`config.mk`:
```
export PLATFORM = ihp-sg13g2
export DESIGN_NAME = sar_conv_sequencer
export DESIGN_NICKNAME = d
export VERILOG_FILES = /design/src/rtl/sar_pkg.sv /design/src/rtl/sar_conv_sequencer_avg.sv /design/src/rtl/sar_conv_sequencer.sv
export SDC_FILE = /design/constraint.sdc
export NUM_CORES = 1
export LEC_CHECK = 0
export BUFFER_PORTS_ARGS = -buffer_cell sg13g2_buf_2
export CORE_MARGIN = 30
export CORE_UTILIZATION = 49
export CTS_CLUSTER_DIAMETER = 120
export CTS_CLUSTER_SIZE = 7
export DETAILED_ROUTE_END_ITERATION = 8
export HOLD_SLACK_MARGIN = 0.06
export PLACE_DENSITY = 0.72
export SYNTH_ARGS = -nofsm -noshare
export SYNTH_HDL_FRONTEND = slang
export SYNTH_SLANG_ARGS = --single-unit
```
`constraint.sdc`:
```
create_clock -name clk -period 2.4 [get_ports clk]
set_input_delay 0 -clock clk [delete_from_list [all_inputs] [get_ports clk]]
set_output_delay 0 -clock clk [all_outputs]
set_load 0.02 [all_outputs]
```
`src/rtl/sar_pkg.sv`:
```
// Shared types and constants for the SAR conversion sequencer.
// Optional averaging is enabled with the SAR_SEQ_AVG_EN macro.
package sar_pkg;

    typedef enum logic [1:0] {
        IDLE     = 2'd0,
        START    = 2'd1,
        WAIT_EOC = 2'd2,
        DONE     = 2'd3
    } sar_state_e;

    localparam int SAR_DATA_W       = 10;
    localparam int SAR_MAX_AVG_LOG2 = 3;

endpackage

```
`src/rtl/sar_conv_sequencer_avg.sv`:
```
// Burst averager: accumulates 2^log2 samples and shifts the sum down.
// Instantiated by sar_conv_sequencer only when SAR_SEQ_AVG_EN is defined.
module sar_seq_avg
    import sar_pkg::*;
#(
    parameter int DATA_W       = SAR_DATA_W,
    parameter int MAX_AVG_LOG2 = SAR_MAX_AVG_LOG2
) (
    input  logic              clk,
    input  logic              rst,
    input  logic              clr_i,
    input  logic [2:0]        log2_i,
    input  logic              add_i,
    input  logic [DATA_W-1:0] data_i,
    output logic              last_o,
    output logic [DATA_W-1:0] result_o
);
    localparam int ACC_W = DATA_W + MAX_AVG_LOG2;
    localparam int CNT_W = MAX_AVG_LOG2 + 1;

    logic [ACC_W-1:0] acc_q;
    logic [CNT_W-1:0] cnt_q;
    logic [2:0]       log2_q;
    logic [ACC_W-1:0] shifted;

    always_ff @(posedge clk) begin
        if (rst) begin
            acc_q  <= '0;
            cnt_q  <= '0;
            log2_q <= '0;
        end else if (clr_i) begin
            acc_q  <= '0;
            cnt_q  <= '0;
            log2_q <= log2_i;
        end else if (add_i) begin
            acc_q <= acc_q + ACC_W'(data_i);
            cnt_q <= cnt_q + CNT_W'(1);
        end
    end

    // The sample being added now completes the burst.
    assign last_o   = (cnt_q + CNT_W'(1)) == (CNT_W'(1) << log2_q);
    assign shifted  = acc_q >> log2_q;
    assign result_o = shifted[DATA_W-1:0];

endmodule

```
`src/rtl/sar_conv_sequencer.sv`:
```
// Conversion sequencer for the SAR core: launches, timeouts, result register.
// Define SAR_SEQ_AVG_EN to average bursts of 2^avg_log2 conversions.
module sar_conv_sequencer
    import sar_pkg::*;
#(
    parameter int DATA_W       = SAR_DATA_W,
    parameter int PERIOD_W     = 16,
    parameter int MAX_AVG_LOG2 = SAR_MAX_AVG_LOG2,
    parameter int TIMEOUT      = 63
) (
    input  logic                clk,
    input  logic                rst,
    input  logic                trig,
    input  logic                en,
    input  logic [PERIOD_W-1:0] period,
    input  logic [2:0]          avg_log2,
    input  logic [DATA_W-1:0]   adc_data,
    input  logic                adc_eoc,
    output logic                cnvst,
    output logic                busy,
    output logic [DATA_W-1:0]   res_data,
    output logic                res_valid,
    input  logic                res_ready,
    output logic                overrun,
    output logic                timeout_err,
    input  logic                clr_err
);
    localparam int WCNT_W = $clog2(TIMEOUT + 1);

    sar_state_e          state_q;
    logic [PERIOD_W-1:0] timer_q;
    logic [WCNT_W-1:0]   wcnt_q;
    logic                cnvst_q;
    logic                busy_q;
    logic [DATA_W-1:0]   res_data_q;
    logic                res_valid_q;
    logic                overrun_q;
    logic                timeout_q;

    logic [PERIOD_W:0]   timer_nx;
    logic                launch;
    logic                eoc_hit;
    logic                wait_expired;
    logic                ov_set;
    logic                last_smp;
    logic [DATA_W-1:0]   result;

    assign timer_nx     = {1'b0, timer_q} + {{PERIOD_W{1'b0}}, 1'b1};
    assign launch       = (state_q == IDLE) &&
                          (trig || (en && (timer_nx >= {1'b0, period})));
    assign eoc_hit      = (state_q == WAIT_EOC) && adc_eoc;
    assign wait_expired = (state_q == WAIT_EOC) && !adc_eoc &&
                          (wcnt_q == WCNT_W'(TIMEOUT - 1));
    assign ov_set       = (state_q == DONE) && res_valid_q && !res_ready;

`ifdef SAR_SEQ_AVG_EN
    logic [2:0] log2_c;

    assign log2_c = (avg_log2 > 3'(MAX_AVG_LOG2)) ? 3'(MAX_AVG_LOG2) : avg_log2;

    sar_seq_avg #(
        .DATA_W       (DATA_W),
        .MAX_AVG_LOG2 (MAX_AVG_LOG2)
    ) u_avg (
        .clk      (clk),
        .rst      (rst),
        .clr_i    (launch),
        .log2_i   (log2_c),
        .add_i    (eoc_hit),
        .data_i   (adc_data),
        .last_o   (last_smp),
        .result_o (result)
    );
`else
    logic [DATA_W-1:0] hold_q;
    logic              unused_avg;

    // Hold the sample for one cycle so result latency matches the averaging build.
    always_ff @(posedge clk) begin
        if (rst) begin
            hold_q <= '0;
        end else if (eoc_hit) begin
            hold_q <= adc_data;
        end
    end

    assign last_smp   = 1'b1;
    assign result     = hold_q;
    assign unused_avg = ^{avg_log2, MAX_AVG_LOG2[0]};
`endif

    always_ff @(posedge clk) begin
        if (rst) begin
            state_q     <= IDLE;
            timer_q     <= '0;
            wcnt_q      <= '0;
            cnvst_q     <= 1'b0;
            busy_q      <= 1'b0;
            res_data_q  <= '0;
            res_valid_q <= 1'b0;
            overrun_q   <= 1'b0;
            timeout_q   <= 1'b0;
        end else begin
            timer_q   <= launch    ? '0      :
                         (&timer_q) ? timer_q : timer_q + 1'b1;
            timeout_q <= wait_expired | (timeout_q & ~clr_err);
            overrun_q <= ov_set | (overrun_q & ~clr_err);
            cnvst_q   <= 1'b0;
            if (res_valid_q && res_ready) begin
                res_valid_q <= 1'b0;
            end
            unique case (state_q)
                IDLE: begin
                    if (launch) begin
                        state_q <= START;
                        cnvst_q <= 1'b1;
                        busy_q  <= 1'b1;
                    end
                end
                // Back-to-back entries spend one settle cycle here before the pulse.
                START: begin
                    if (cnvst_q) begin
                        state_q <= WAIT_EOC;
                        wcnt_q  <= '0;
                    end else begin
                        cnvst_q <= 1'b1;
                    end
                end
                WAIT_EOC: begin
                    if (adc_eoc) begin
                        state_q <= last_smp ? DONE : START;
                    end else if (wait_expired) begin
                        state_q <= IDLE;
                        busy_q  <= 1'b0;
                    end else begin
                        wcnt_q <= wcnt_q + 1'b1;
                    end
                end
                DONE: begin
                    res_data_q  <= result;
                    res_valid_q <= 1'b1;
                    state_q     <= IDLE;
                    busy_q      <= 1'b0;
                end
                default: state_q <= IDLE;
            endcase
        end
    end

    assign cnvst       = cnvst_q;
    assign busy        = busy_q;
    assign res_data    = res_data_q;
    assign res_valid   = res_valid_q;
    assign overrun     = overrun_q;
    assign timeout_err = timeout_q;

endmodule
```
==> impl_metrics.env, run 1 <==
export IMPL_synthDominantCellAreaShare=0.419
export IMPL_max_freq_mhz=462
export IMPL_fin_tns_setup_ns=0
export IMPL_muxShareOfSynthArea=0.00633
export IMPL_irDropWorstVdd_v=0.00604
export IMPL_timing_slew_headroom=0.863
export IMPL_status="complete, no violations"
export IMPL_regArea_um2=2400
export IMPL_crit_required_ns=2.51
export IMPL_drv_fanout=0
export IMPL_cp_max_fo=8
export IMPL_ys_top_cells_by_count="nand2_1, dfrbpq_1, a21oi_1"
export IMPL_start_util=0.504
export IMPL_rrSetupSlack_ns=0.23
export IMPL_clk_pin_slew_worst_paths_ns=0.05
export IMPL_vias_per_cell=5.75
export IMPL_die_h_um=168
export IMPL_r2r_start="timer_q[2]$_SDFFE_PP0N_"
export IMPL_gp_congestion=0.528
export IMPL_cp_arrival_ns=2.28
export IMPL_dieArea_um2=28300
export IMPL_dp_hpwl_um=9000
export IMPL_synth_comb_area_leader="simple AND/OR/NAND/NOR gates"
export IMPL_holdPathEnd="state_q[0]$_SDFFE_PP0P_"
export IMPL_clock_skew_ns=0.00382
export IMPL_hold_violations=0
export IMPL_grt_pass1_wl_um=18400
export IMPL_min_path_type="input pin to flip-flop"
export IMPL_cts_made_buffers=9
export IMPL_htree_levels=3
export IMPL_ant_nets=0
export IMPL_p_leak_nw=304
export IMPL_areaGrowthSynthToFinish_pct=19.6
export IMPL_yosys_area_top_type="dfrbpq_1"
export IMPL_r2r_cells=9
export IMPL_crit_type="flip-flop to flip-flop"
export IMPL_syn_avg_cell_area_um2=14.9
export IMPL_drc=0
export IMPL_synth_area_um2=5740
export IMPL_holdPathStages=5
export IMPL_grt_pass1_vias=3057
export IMPL_grt_usage=0.0553
export IMPL_min_period_ns=2.17
export IMPL_synthXorXnorAreaFrac=0.0354
export IMPL_drt_iter0_drc=190
export IMPL_postCtsSetupRepairBufs=0
export IMPL_critPathLaunchType="flip-flop"
export IMPL_synth_main_ff_cell="dfrbpq_1"
export IMPL_multi_input_area_um2=2930
export IMPL_ys_warnings_count=1
export IMPL_cts_sinks=49
export IMPL_diodes=0
export IMPL_nets=554
export IMPL_setup_viol=0
export IMPL_post_route_util=0.603
export IMPL_vias=3009
export IMPL_drv_cap=0
export IMPL_tapCellCount=0
export IMPL_synthSimpleGateAreaFrac=0.316
export IMPL_clock_root_buffer="buf_4"
export IMPL_firstDrtPassIters=4
export IMPL_worstMarginPinSlew_ns=0.343
export IMPL_pin_count=51
export IMPL_ys_seq_area_frac=0.419
export IMPL_reg2reg_to="timer_q[3]$_SDFFE_PP0N_"
export IMPL_ys_seq_elements=49
export IMPL_core_region_area_um2=11400
export IMPL_clock_latency_ns=0.24
export IMPL_antenna_found_initial=0
export IMPL_synth_compound_area_share=0.154
export IMPL_hp_start="period[13]"
export IMPL_io_buffer_count=47
export IMPL_dieWidth_um=168
export IMPL_synthCells=386
export IMPL_synth_area_leaders="dfrbpq_1, nand2_1, a21oi_1"
export IMPL_cts_tree="done"
export IMPL_rsz0062_at_grt="no"
export IMPL_grt_overflow_total=0
export IMPL_post_cts_resized=0
export IMPL_synth_cell_types=33
export IMPL_drt_wl_total_um=11300
export IMPL_cts_hold_buf=15
export IMPL_fin_crit_sh=0.902
export IMPL_p_per_area_nw_per_um2=226
export IMPL_end_kind="flip-flop"
export IMPL_fillCellCount=648
export IMPL_clock_path_buffers=2
export IMPL_final_layout_size_suffix_gt1_frac=0.128
export IMPL_drv_slew=0
export IMPL_wl_per_cell_um=21.6
export IMPL_grt_max_degree=9
export IMPL_synthMostInstantiatedCell="nand2_1"
export IMPL_num_rows=28
## metal layers
layer	track usage	wire length (um)	vias up
Metal4	0	343	0
Metal1	-	-	1611
Metal5	0	0	-
Metal2	0.140	5890	1324
Metal3	0.0871	5080	74
## per-stage QoR
| step | total power, mW | worst slack, ns | instance area [um2] | instances | hold slack (ns) |
|---|---|---|---|---|---|
| final | 1.55 | 0.235 | 6860 | 523 | 0.201 |
| after global routing | 1.60 | 0.0833 | 6860 | 523 | 0.212 |
| after CTS | 1.56 | 0.249 | 6860 | 523 | 0.192 |
| after detailed placement | 1.22 | 0.269 | 6450 | 492 | 0.175 |
| after global placement | 1.22 | 0.344 | 6450 | 492 | 0.171 |
| after floorplan | 1.19 | 0.733 | 6080 | 434 | 0.106 |
## how the worst max path moves through the flow
stage / startpoint / end / depth (start not counted)
global placement: timer_q[2]$_SDFFE_PP0N_ / timer_q[6]$_SDFFE_PP0N_ / 9
global route: timer_q[2]$_SDFFE_PP0N_ / timer_q[6]$_SDFFE_PP0N_ / 9
floorplan: timer_q[2]$_SDFFE_PP0N_ / timer_q[0]$_SDFFE_PP0N_ / 10
CTS: timer_q[2]$_SDFFE_PP0N_ / timer_q[3]$_SDFFE_PP0N_ / 9
detailed placement: timer_q[2]$_SDFFE_PP0N_ / timer_q[3]$_SDFFE_PP0N_ / 9
finish: timer_q[2]$_SDFFE_PP0N_ / timer_q[3]$_SDFFE_PP0N_ / 9
## logic make-up (layout without fill, tap and decap cells)
family,Yosys count,after routing
compound gates,86,86
simple gates,194,194
mux,2,2
xor+xnor,14,14
flops,49,49
buf+inv,40,129
other cells,1,49
## report_power, final
part,switching [mW],internal (mW)
Combinational,0.0578,0.0500
Clock,0.184,0.147
Sequential,0.00493,1.11
Total,0.246,1.31
## placed cells by master, fill, tap and decap left out, types with 7 or more instances in the layout
cell type / n
a21o_1: 9
nand2_1: 59
nor2b_1: 15
and2_1: 18
o21ai_1: 22
dfrbpq_1: 49
nor4_2: 8
nor3_1: 11
dlygate4sd3_1: 15
nand3_1: 9
tiehi: 49
xnor2_1: 12
a221oi_1: 9
nand2b_1: 15
a21oi_1: 35
nand4_1: 8
inv_1: 28
and4_1: 7
buf_1: 30
a22oi_1: 11
buf_2: 47
buf_4: 9
nor4_1: 10
nor2_1: 26
## flip-flops by register name, summed over array words and instances (netlist names), 2 cells and up
signal and flops:
hold_q 10, timer_q 16, state_q 2, res_data 10, wcnt_q 6
## critical path: stages (launching register included)
cell      delay (ns)
dfrbpq_1        0.26
and4_1          0.28
buf_1           0.17
nand4_1         0.20
a221oi_1        0.26
a221oi_1        0.08
and4_1          0.15
a221oi_1        0.31
buf_1           0.24
nor4_1          0.09
## final cells by class
cell class              count  share of cell area
clock buffers               9              0.0190
tie cells                  49              0.0518
repair buffers             92               0.130
multi-input cells         296               0.427
clock inverters             7             0.00555
inverters                  21              0.0167
flip-flops and latches     49               0.350
(Power assumes the default switching activity.)
==> inputs of run 2 (changes only) <==
--- a/config.mk
+++ b/config.mk
@@ -12,7 +12,7 @@
 export CTS_CLUSTER_SIZE = 7
 export DETAILED_ROUTE_END_ITERATION = 8
 export HOLD_SLACK_MARGIN = 0.06
-export PLACE_DENSITY = 0.72
+export PLACE_DENSITY = 0.71
 export SYNTH_ARGS = -nofsm -noshare
 export SYNTH_HDL_FRONTEND = slang
 export SYNTH_SLANG_ARGS = --single-unit
==> impl_metrics.env, run 2 (same netlist as run 1, synthesis figures left out) <==
export IMPL_crit_type="flip-flop to flip-flop"
export IMPL_metal4_length_um=249
export IMPL_clock_skew_ns=0.00338
export IMPL_largest_register_ffs=16
export IMPL_vias_per_cell=5.66
export IMPL_final_cell_mix="nand2_1, dfrbpq_1, tiehi, buf_2, a21oi_1"
export IMPL_drt_wl_total_um=11100
export IMPL_nets=551
export IMPL_clock_path_buffers=2
export IMPL_clk_pin_slew_worst_paths_ns=0.05
export IMPL_whs_ns=0.198
export IMPL_clock_root_buffer="buf_4"
export IMPL_areaGrowthSynthToFinish_pct=19.2
export IMPL_p_leak_nw=307
export IMPL_grt_max_degree=9
export IMPL_core_region_area_um2=11400
export IMPL_setup_ws_ns=0.216
export IMPL_postCtsSetupRepairBufs=0
export IMPL_final_layout_size_suffix_gt1_frac=0.129
export IMPL_min_path_type="input pin to flip-flop"
export IMPL_min_period_ns=2.18
export IMPL_grt_pass1_wl_um=18100
export IMPL_diodes=0
export IMPL_max_freq_mhz=458
export IMPL_grt_pass1_vias=3017
export IMPL_end_kind="flip-flop"
export IMPL_path_cells="buf_1 > nand4_1 > nor2_1 > a221oi_1 > a221oi_1 > and4_1 > a221oi_1 > buf_1 > nor4_1"
export IMPL_setup_viol=0
export IMPL_timing_slew_headroom=0.860
export IMPL_drc=0
export IMPL_antenna_found_initial=0
export IMPL_start_util=0.504
export IMPL_post_cts_resized=0
export IMPL_io_buffer_count=47
export IMPL_worstMarginPinSlew_ns=0.352
export IMPL_fin_tns_setup_ns=0
export IMPL_cts_made_buffers=9
export IMPL_dp_slack_ns=0.304
export IMPL_cpMaxStageDelayCell="nand4_1"
export IMPL_drv_cap=0
export IMPL_top_register="timer_q"
export IMPL_finalPower_mw=1.55
export IMPL_cts_hold_buf=15
export IMPL_wl_metal3_um=4970
export IMPL_crit_top_cell="a221oi_1"
export IMPL_p_per_area_nw_per_um2=226
export IMPL_wl_per_cell_um=21.4
export IMPL_irDropWorstVdd_v=0.00224
export IMPL_num_rows=28
export IMPL_htree_levels=3
export IMPL_dieWidth_um=168
export IMPL_dieArea_um2=28300
export IMPL_fin_crit_sh=0.910
export IMPL_ant_nets=0
export IMPL_clock_latency_ns=0.23
export IMPL_drv_fanout=0
export IMPL_wl_metal2_um=5900
export IMPL_final_common_cell="nand2_1"
export IMPL_firstDrtPassIters=4
export IMPL_drv_slew=0
export IMPL_grt_usage=0.0544
export IMPL_cp_max_fo=8
export IMPL_die_h_um=168
export IMPL_pin_count=51
export IMPL_post_route_util=0.601
export IMPL_vias=2945
export IMPL_cts_tree="done"
export IMPL_grt_overflow_total=0
export IMPL_rsz0062_at_grt="no"
export IMPL_critPathLaunchType="flip-flop"
export IMPL_max_stage_delay_ns=0.32
export IMPL_regArea_um2=2400
export IMPL_dp_hpwl_um=8940
export IMPL_hold_violations=0
export IMPL_multi_input_area_um2=2930
export IMPL_status="complete, no violations"
export IMPL_crit_required_ns=2.49
export IMPL_tapCellCount=0
export IMPL_drt_iter0_drc=168
export IMPL_cts_sinks=49
export IMPL_cp_arrival_ns=2.27
export IMPL_fillCellCount=648
export IMPL_gp_congestion=0.519
-- run 2: cell count changes in the layout (fill, tap and decap cells not counted), sizes merged --
cell / change
buf: -3
-- run 2: final timing paths --
| kind | cells past startpoint | startpoint | endpoint | slack, ns |
|---|---|---|---|---|
| min reg2reg | 2 | hold_q[6]$_SDFFE_PP0P_ | res_data[6]$_SDFFE_PP0P_ | 0.30 |
| max reg2reg | 9 | timer_q[6]$_SDFFE_PP0N_ | timer_q[8]$_SDFFE_PP0N_ | 0.22 |
| min | 5 | period[13] | state_q[0]$_SDFFE_PP0P_ | 0.20 |
| max | 9 | timer_q[6]$_SDFFE_PP0N_ | timer_q[8]$_SDFFE_PP0N_ | 0.22 |
-- run 2: metrics by stage --
stage	instance area [um2]	std cells
2_1_floorplan	6080	434
3_3_place_gp	6420	489
3_5_place_dp	6420	489
5_1_grt	6840	520
4_1_cts	6840	520
6_report	6840	520
-- run 2: layout make-up --
| class | instances | area share |
|---|---|---|
| multi-input combinational | 296 | 0.429 |
| sequential | 49 | 0.351 |
| timing repair buffer | 89 | 0.127 |
| tie | 49 | 0.0520 |
| clock buffer | 9 | 0.0191 |
| inverter | 21 | 0.0167 |
| clock inverter | 7 | 0.00557 |
-- run 2: routing by layer --
layer   track usage  up-vias  part of all wire
Metal3       0.0880       50              0.45
Metal1            -     1602                 -
Metal2        0.135     1291              0.53
Metal5            0        -            0.0024
Metal4            0        2             0.022
-- run 2: where the power goes --
part	switching [mW]	total, mW	internal [mW]
clock	0.181	0.329	0.147
combinational	0.0561	0.106	0.0499
sequential	0.00478	1.11	1.11
-- run 2: critical path, delay by kind of cell, from the launching register on --
kind            cells  cell delay (ns)
flops               1             0.19
compound gates      3             0.49
simple gates        4             1.01
buf+inv             2             0.37
==> inputs of run 3 (changes only) <==
--- a/config.mk
+++ b/config.mk
@@ -6,13 +6,15 @@
 export NUM_CORES = 1
 export LEC_CHECK = 0
 export BUFFER_PORTS_ARGS = -buffer_cell sg13g2_buf_2
+export CELL_PAD_IN_SITES_DETAIL_PLACEMENT = 1
+export CELL_PAD_IN_SITES_GLOBAL_PLACEMENT = 1
 export CORE_MARGIN = 30
-export CORE_UTILIZATION = 49
+export CORE_UTILIZATION = 45
 export CTS_CLUSTER_DIAMETER = 120
 export CTS_CLUSTER_SIZE = 7
 export DETAILED_ROUTE_END_ITERATION = 8
 export HOLD_SLACK_MARGIN = 0.06
-export PLACE_DENSITY = 0.71
+export PLACE_DENSITY_LB_ADDON = 0.1
 export SYNTH_ARGS = -nofsm -noshare
 export SYNTH_HDL_FRONTEND = slang
 export SYNTH_SLANG_ARGS = --single-unit
==> impl_metrics.env, run 3 (same netlist as run 1, synthesis figures left out) <==
export IMPL_pin_count=51
export IMPL_use_metal2=0.158
export IMPL_crit_required_ns=2.49
export IMPL_ant_nets=0
export IMPL_grt_pass1_wl_um=20800
export IMPL_final_layout_size_suffix_gt1_frac=0.131
export IMPL_p_leak_nw=315
export IMPL_dieArea_um2=29900
export IMPL_min_period_ns=2.13
export IMPL_areaGrowthSynthToFinish_pct=18.9
export IMPL_clock_skew_ns=0.00776
export IMPL_max_stage_delay_ns=0.30
export IMPL_grt_usage=0.0591
export IMPL_drv_cap=0
export IMPL_post_route_util=0.554
export IMPL_crit_top_cell="a221oi_1"
export IMPL_cts_made_buffers=9
export IMPL_crit_type="flip-flop to flip-flop"
export IMPL_die_h_um=173
export IMPL_cpMaxStageDelayCell="nand4_1"
export IMPL_top_register="timer_q"
export IMPL_vias_per_cell=5.70
export IMPL_path_cells="nand4_1 > nor2_1 > a221oi_1 > a221oi_1 > and4_1 > a221oi_1 > buf_1 > nor4_2"
export IMPL_irDropWorstVdd_v=0.00238
export IMPL_whs_ns=0.0731
export IMPL_dp_hpwl_um=10400
export IMPL_critPathLaunchType="flip-flop"
export IMPL_max_freq_mhz=471
export IMPL_grt_pass1_vias=3233
export IMPL_drv_slew=0
export IMPL_diodes=0
export IMPL_fin_cells=520
export IMPL_vias=2964
export IMPL_dp_cells=491
export IMPL_largest_register_ffs=16
export IMPL_cts_tree="done"
export IMPL_postPlaceCellArea_um2=6440
export IMPL_drt_wl_total_um=13000
export IMPL_fillCellCount=901
export IMPL_clock_root_buffer="buf_4"
export IMPL_fin_crit_sh=0.886
export IMPL_metal4_usage=0
export IMPL_final_cell_mix="nand2_1, dfrbpq_1, tiehi, buf_2, a21oi_1"
export IMPL_timing_slew_headroom=0.858
export IMPL_wl_metal3_um=5440
export IMPL_cp_arrival_ns=2.22
export IMPL_worstMarginPinSlew_ns=0.356
export IMPL_io_buffer_count=47
export IMPL_cts_sinks=49
export IMPL_postCtsSetupRepairBufs=0
export IMPL_design_area_um2=6820
export IMPL_dieWidth_um=173
export IMPL_clock_latency_ns=0.24
export IMPL_tapCellCount=0
export IMPL_grt_max_degree=9
export IMPL_drv_fanout=0
export IMPL_final_common_cell="nand2_1"
export IMPL_grt_overflow_total=0
export IMPL_setup_viol=0
export IMPL_top_usage_layer="Metal2"
export IMPL_status="complete, no violations"
export IMPL_clock_path_buffers=2
export IMPL_drt_iter0_drc=103
export IMPL_clk_pin_slew_worst_paths_ns=0.05
export IMPL_firstDrtPassIters=6
export IMPL_wl_metal2_um=7270
export IMPL_core_region_area_um2=12300
export IMPL_min_path_type="input pin to flip-flop"
export IMPL_htree_levels=3
export IMPL_cp_max_fo=8
export IMPL_num_rows=29
export IMPL_metal4_length_um=292
export IMPL_drc=0
export IMPL_rsz0062_at_grt="no"
export IMPL_antenna_found_initial=0
export IMPL_start_util=0.466
export IMPL_p_per_area_nw_per_um2=229
export IMPL_wl_per_cell_um=25.0
export IMPL_gp_congestion=0.516
export IMPL_hold_violations=0
export IMPL_nets=551
export IMPL_fin_tns_setup_ns=0
export IMPL_metal3_usage=0.0870
export IMPL_end_kind="flip-flop"
## run 3: changes by cell type in the layout (fill, tap and decap cells not counted), sizes merged
cell / before / now
dlygate4sd3: 15 / 13
buf: 83 / 85
## run 3: worst paths after layout
path                      startpoint                       end  slack, ns  cells past startpoint
max          timer_q[2]$_SDFFE_PP0N_  timer_q[14]$_SDFFE_PP0N_       0.27                      8
min                              rst        overrun$_SDFF_PP0_       0.07                      3
max reg2reg  timer_q[2]$_SDFFE_PP0N_  timer_q[14]$_SDFFE_PP0N_       0.27                      8
min reg2reg   hold_q[3]$_SDFFE_PP0P_  res_data[3]$_SDFFE_PP0P_       0.30                      2
## run 3: power breakdown
part | internal, mW | switching (mW) | total (mW)
Sequential | 1.11 | 0.00544 | 1.11
Combinational | 0.0485 | 0.0600 | 0.109
Clock | 0.147 | 0.191 | 0.338
## run 3: per-layer routing
| layer | vias up | part of all wire |
|---|---|---|
| Metal5 | - | 0 |
| Metal1 | 1606 | - |
| Metal4 | 0 | 0.022 |
| Metal2 | 1306 | 0.56 |
| Metal3 | 52 | 0.42 |
## run 3: area by class of cell
cell class | instances | area, um2 | area share
tie cells | 49 | 356 | 0.0521
repair buffers | 89 | 851 | 0.125
clock buffers | 9 | 131 | 0.0191
flip-flops and latches | 49 | 2400 | 0.352
multi-input cells | 296 | 2930 | 0.430
inverters | 21 | 114 | 0.0168
clock inverters | 7 | 38.1 | 0.00559
## run 3: timing repair
item                                   CTS  global route
gates resized for setup                  0             0
endpoints found under the hold margin   13             0
hold buffers                            13             0
## run 3: metrics by stage
step / power, mW / setup slack, ns
final: 1.56 / 0.275
after global routing: 1.61 / 0.0633
after CTS: 1.57 / 0.241
after detailed placement: 1.22 / 0.260
after global placement: 1.22 / 0.351
after floorplan: 1.19 / 0.733
## run 3: worst max-delay path, delay by kind of cell, from the launching register on
family	cells	cell delay (ns)
and+or+nand+nor	4	1.00
AOI/OAI and AO/OA	3	0.52
DFF	1	0.27
buffers and inverters	1	0.20
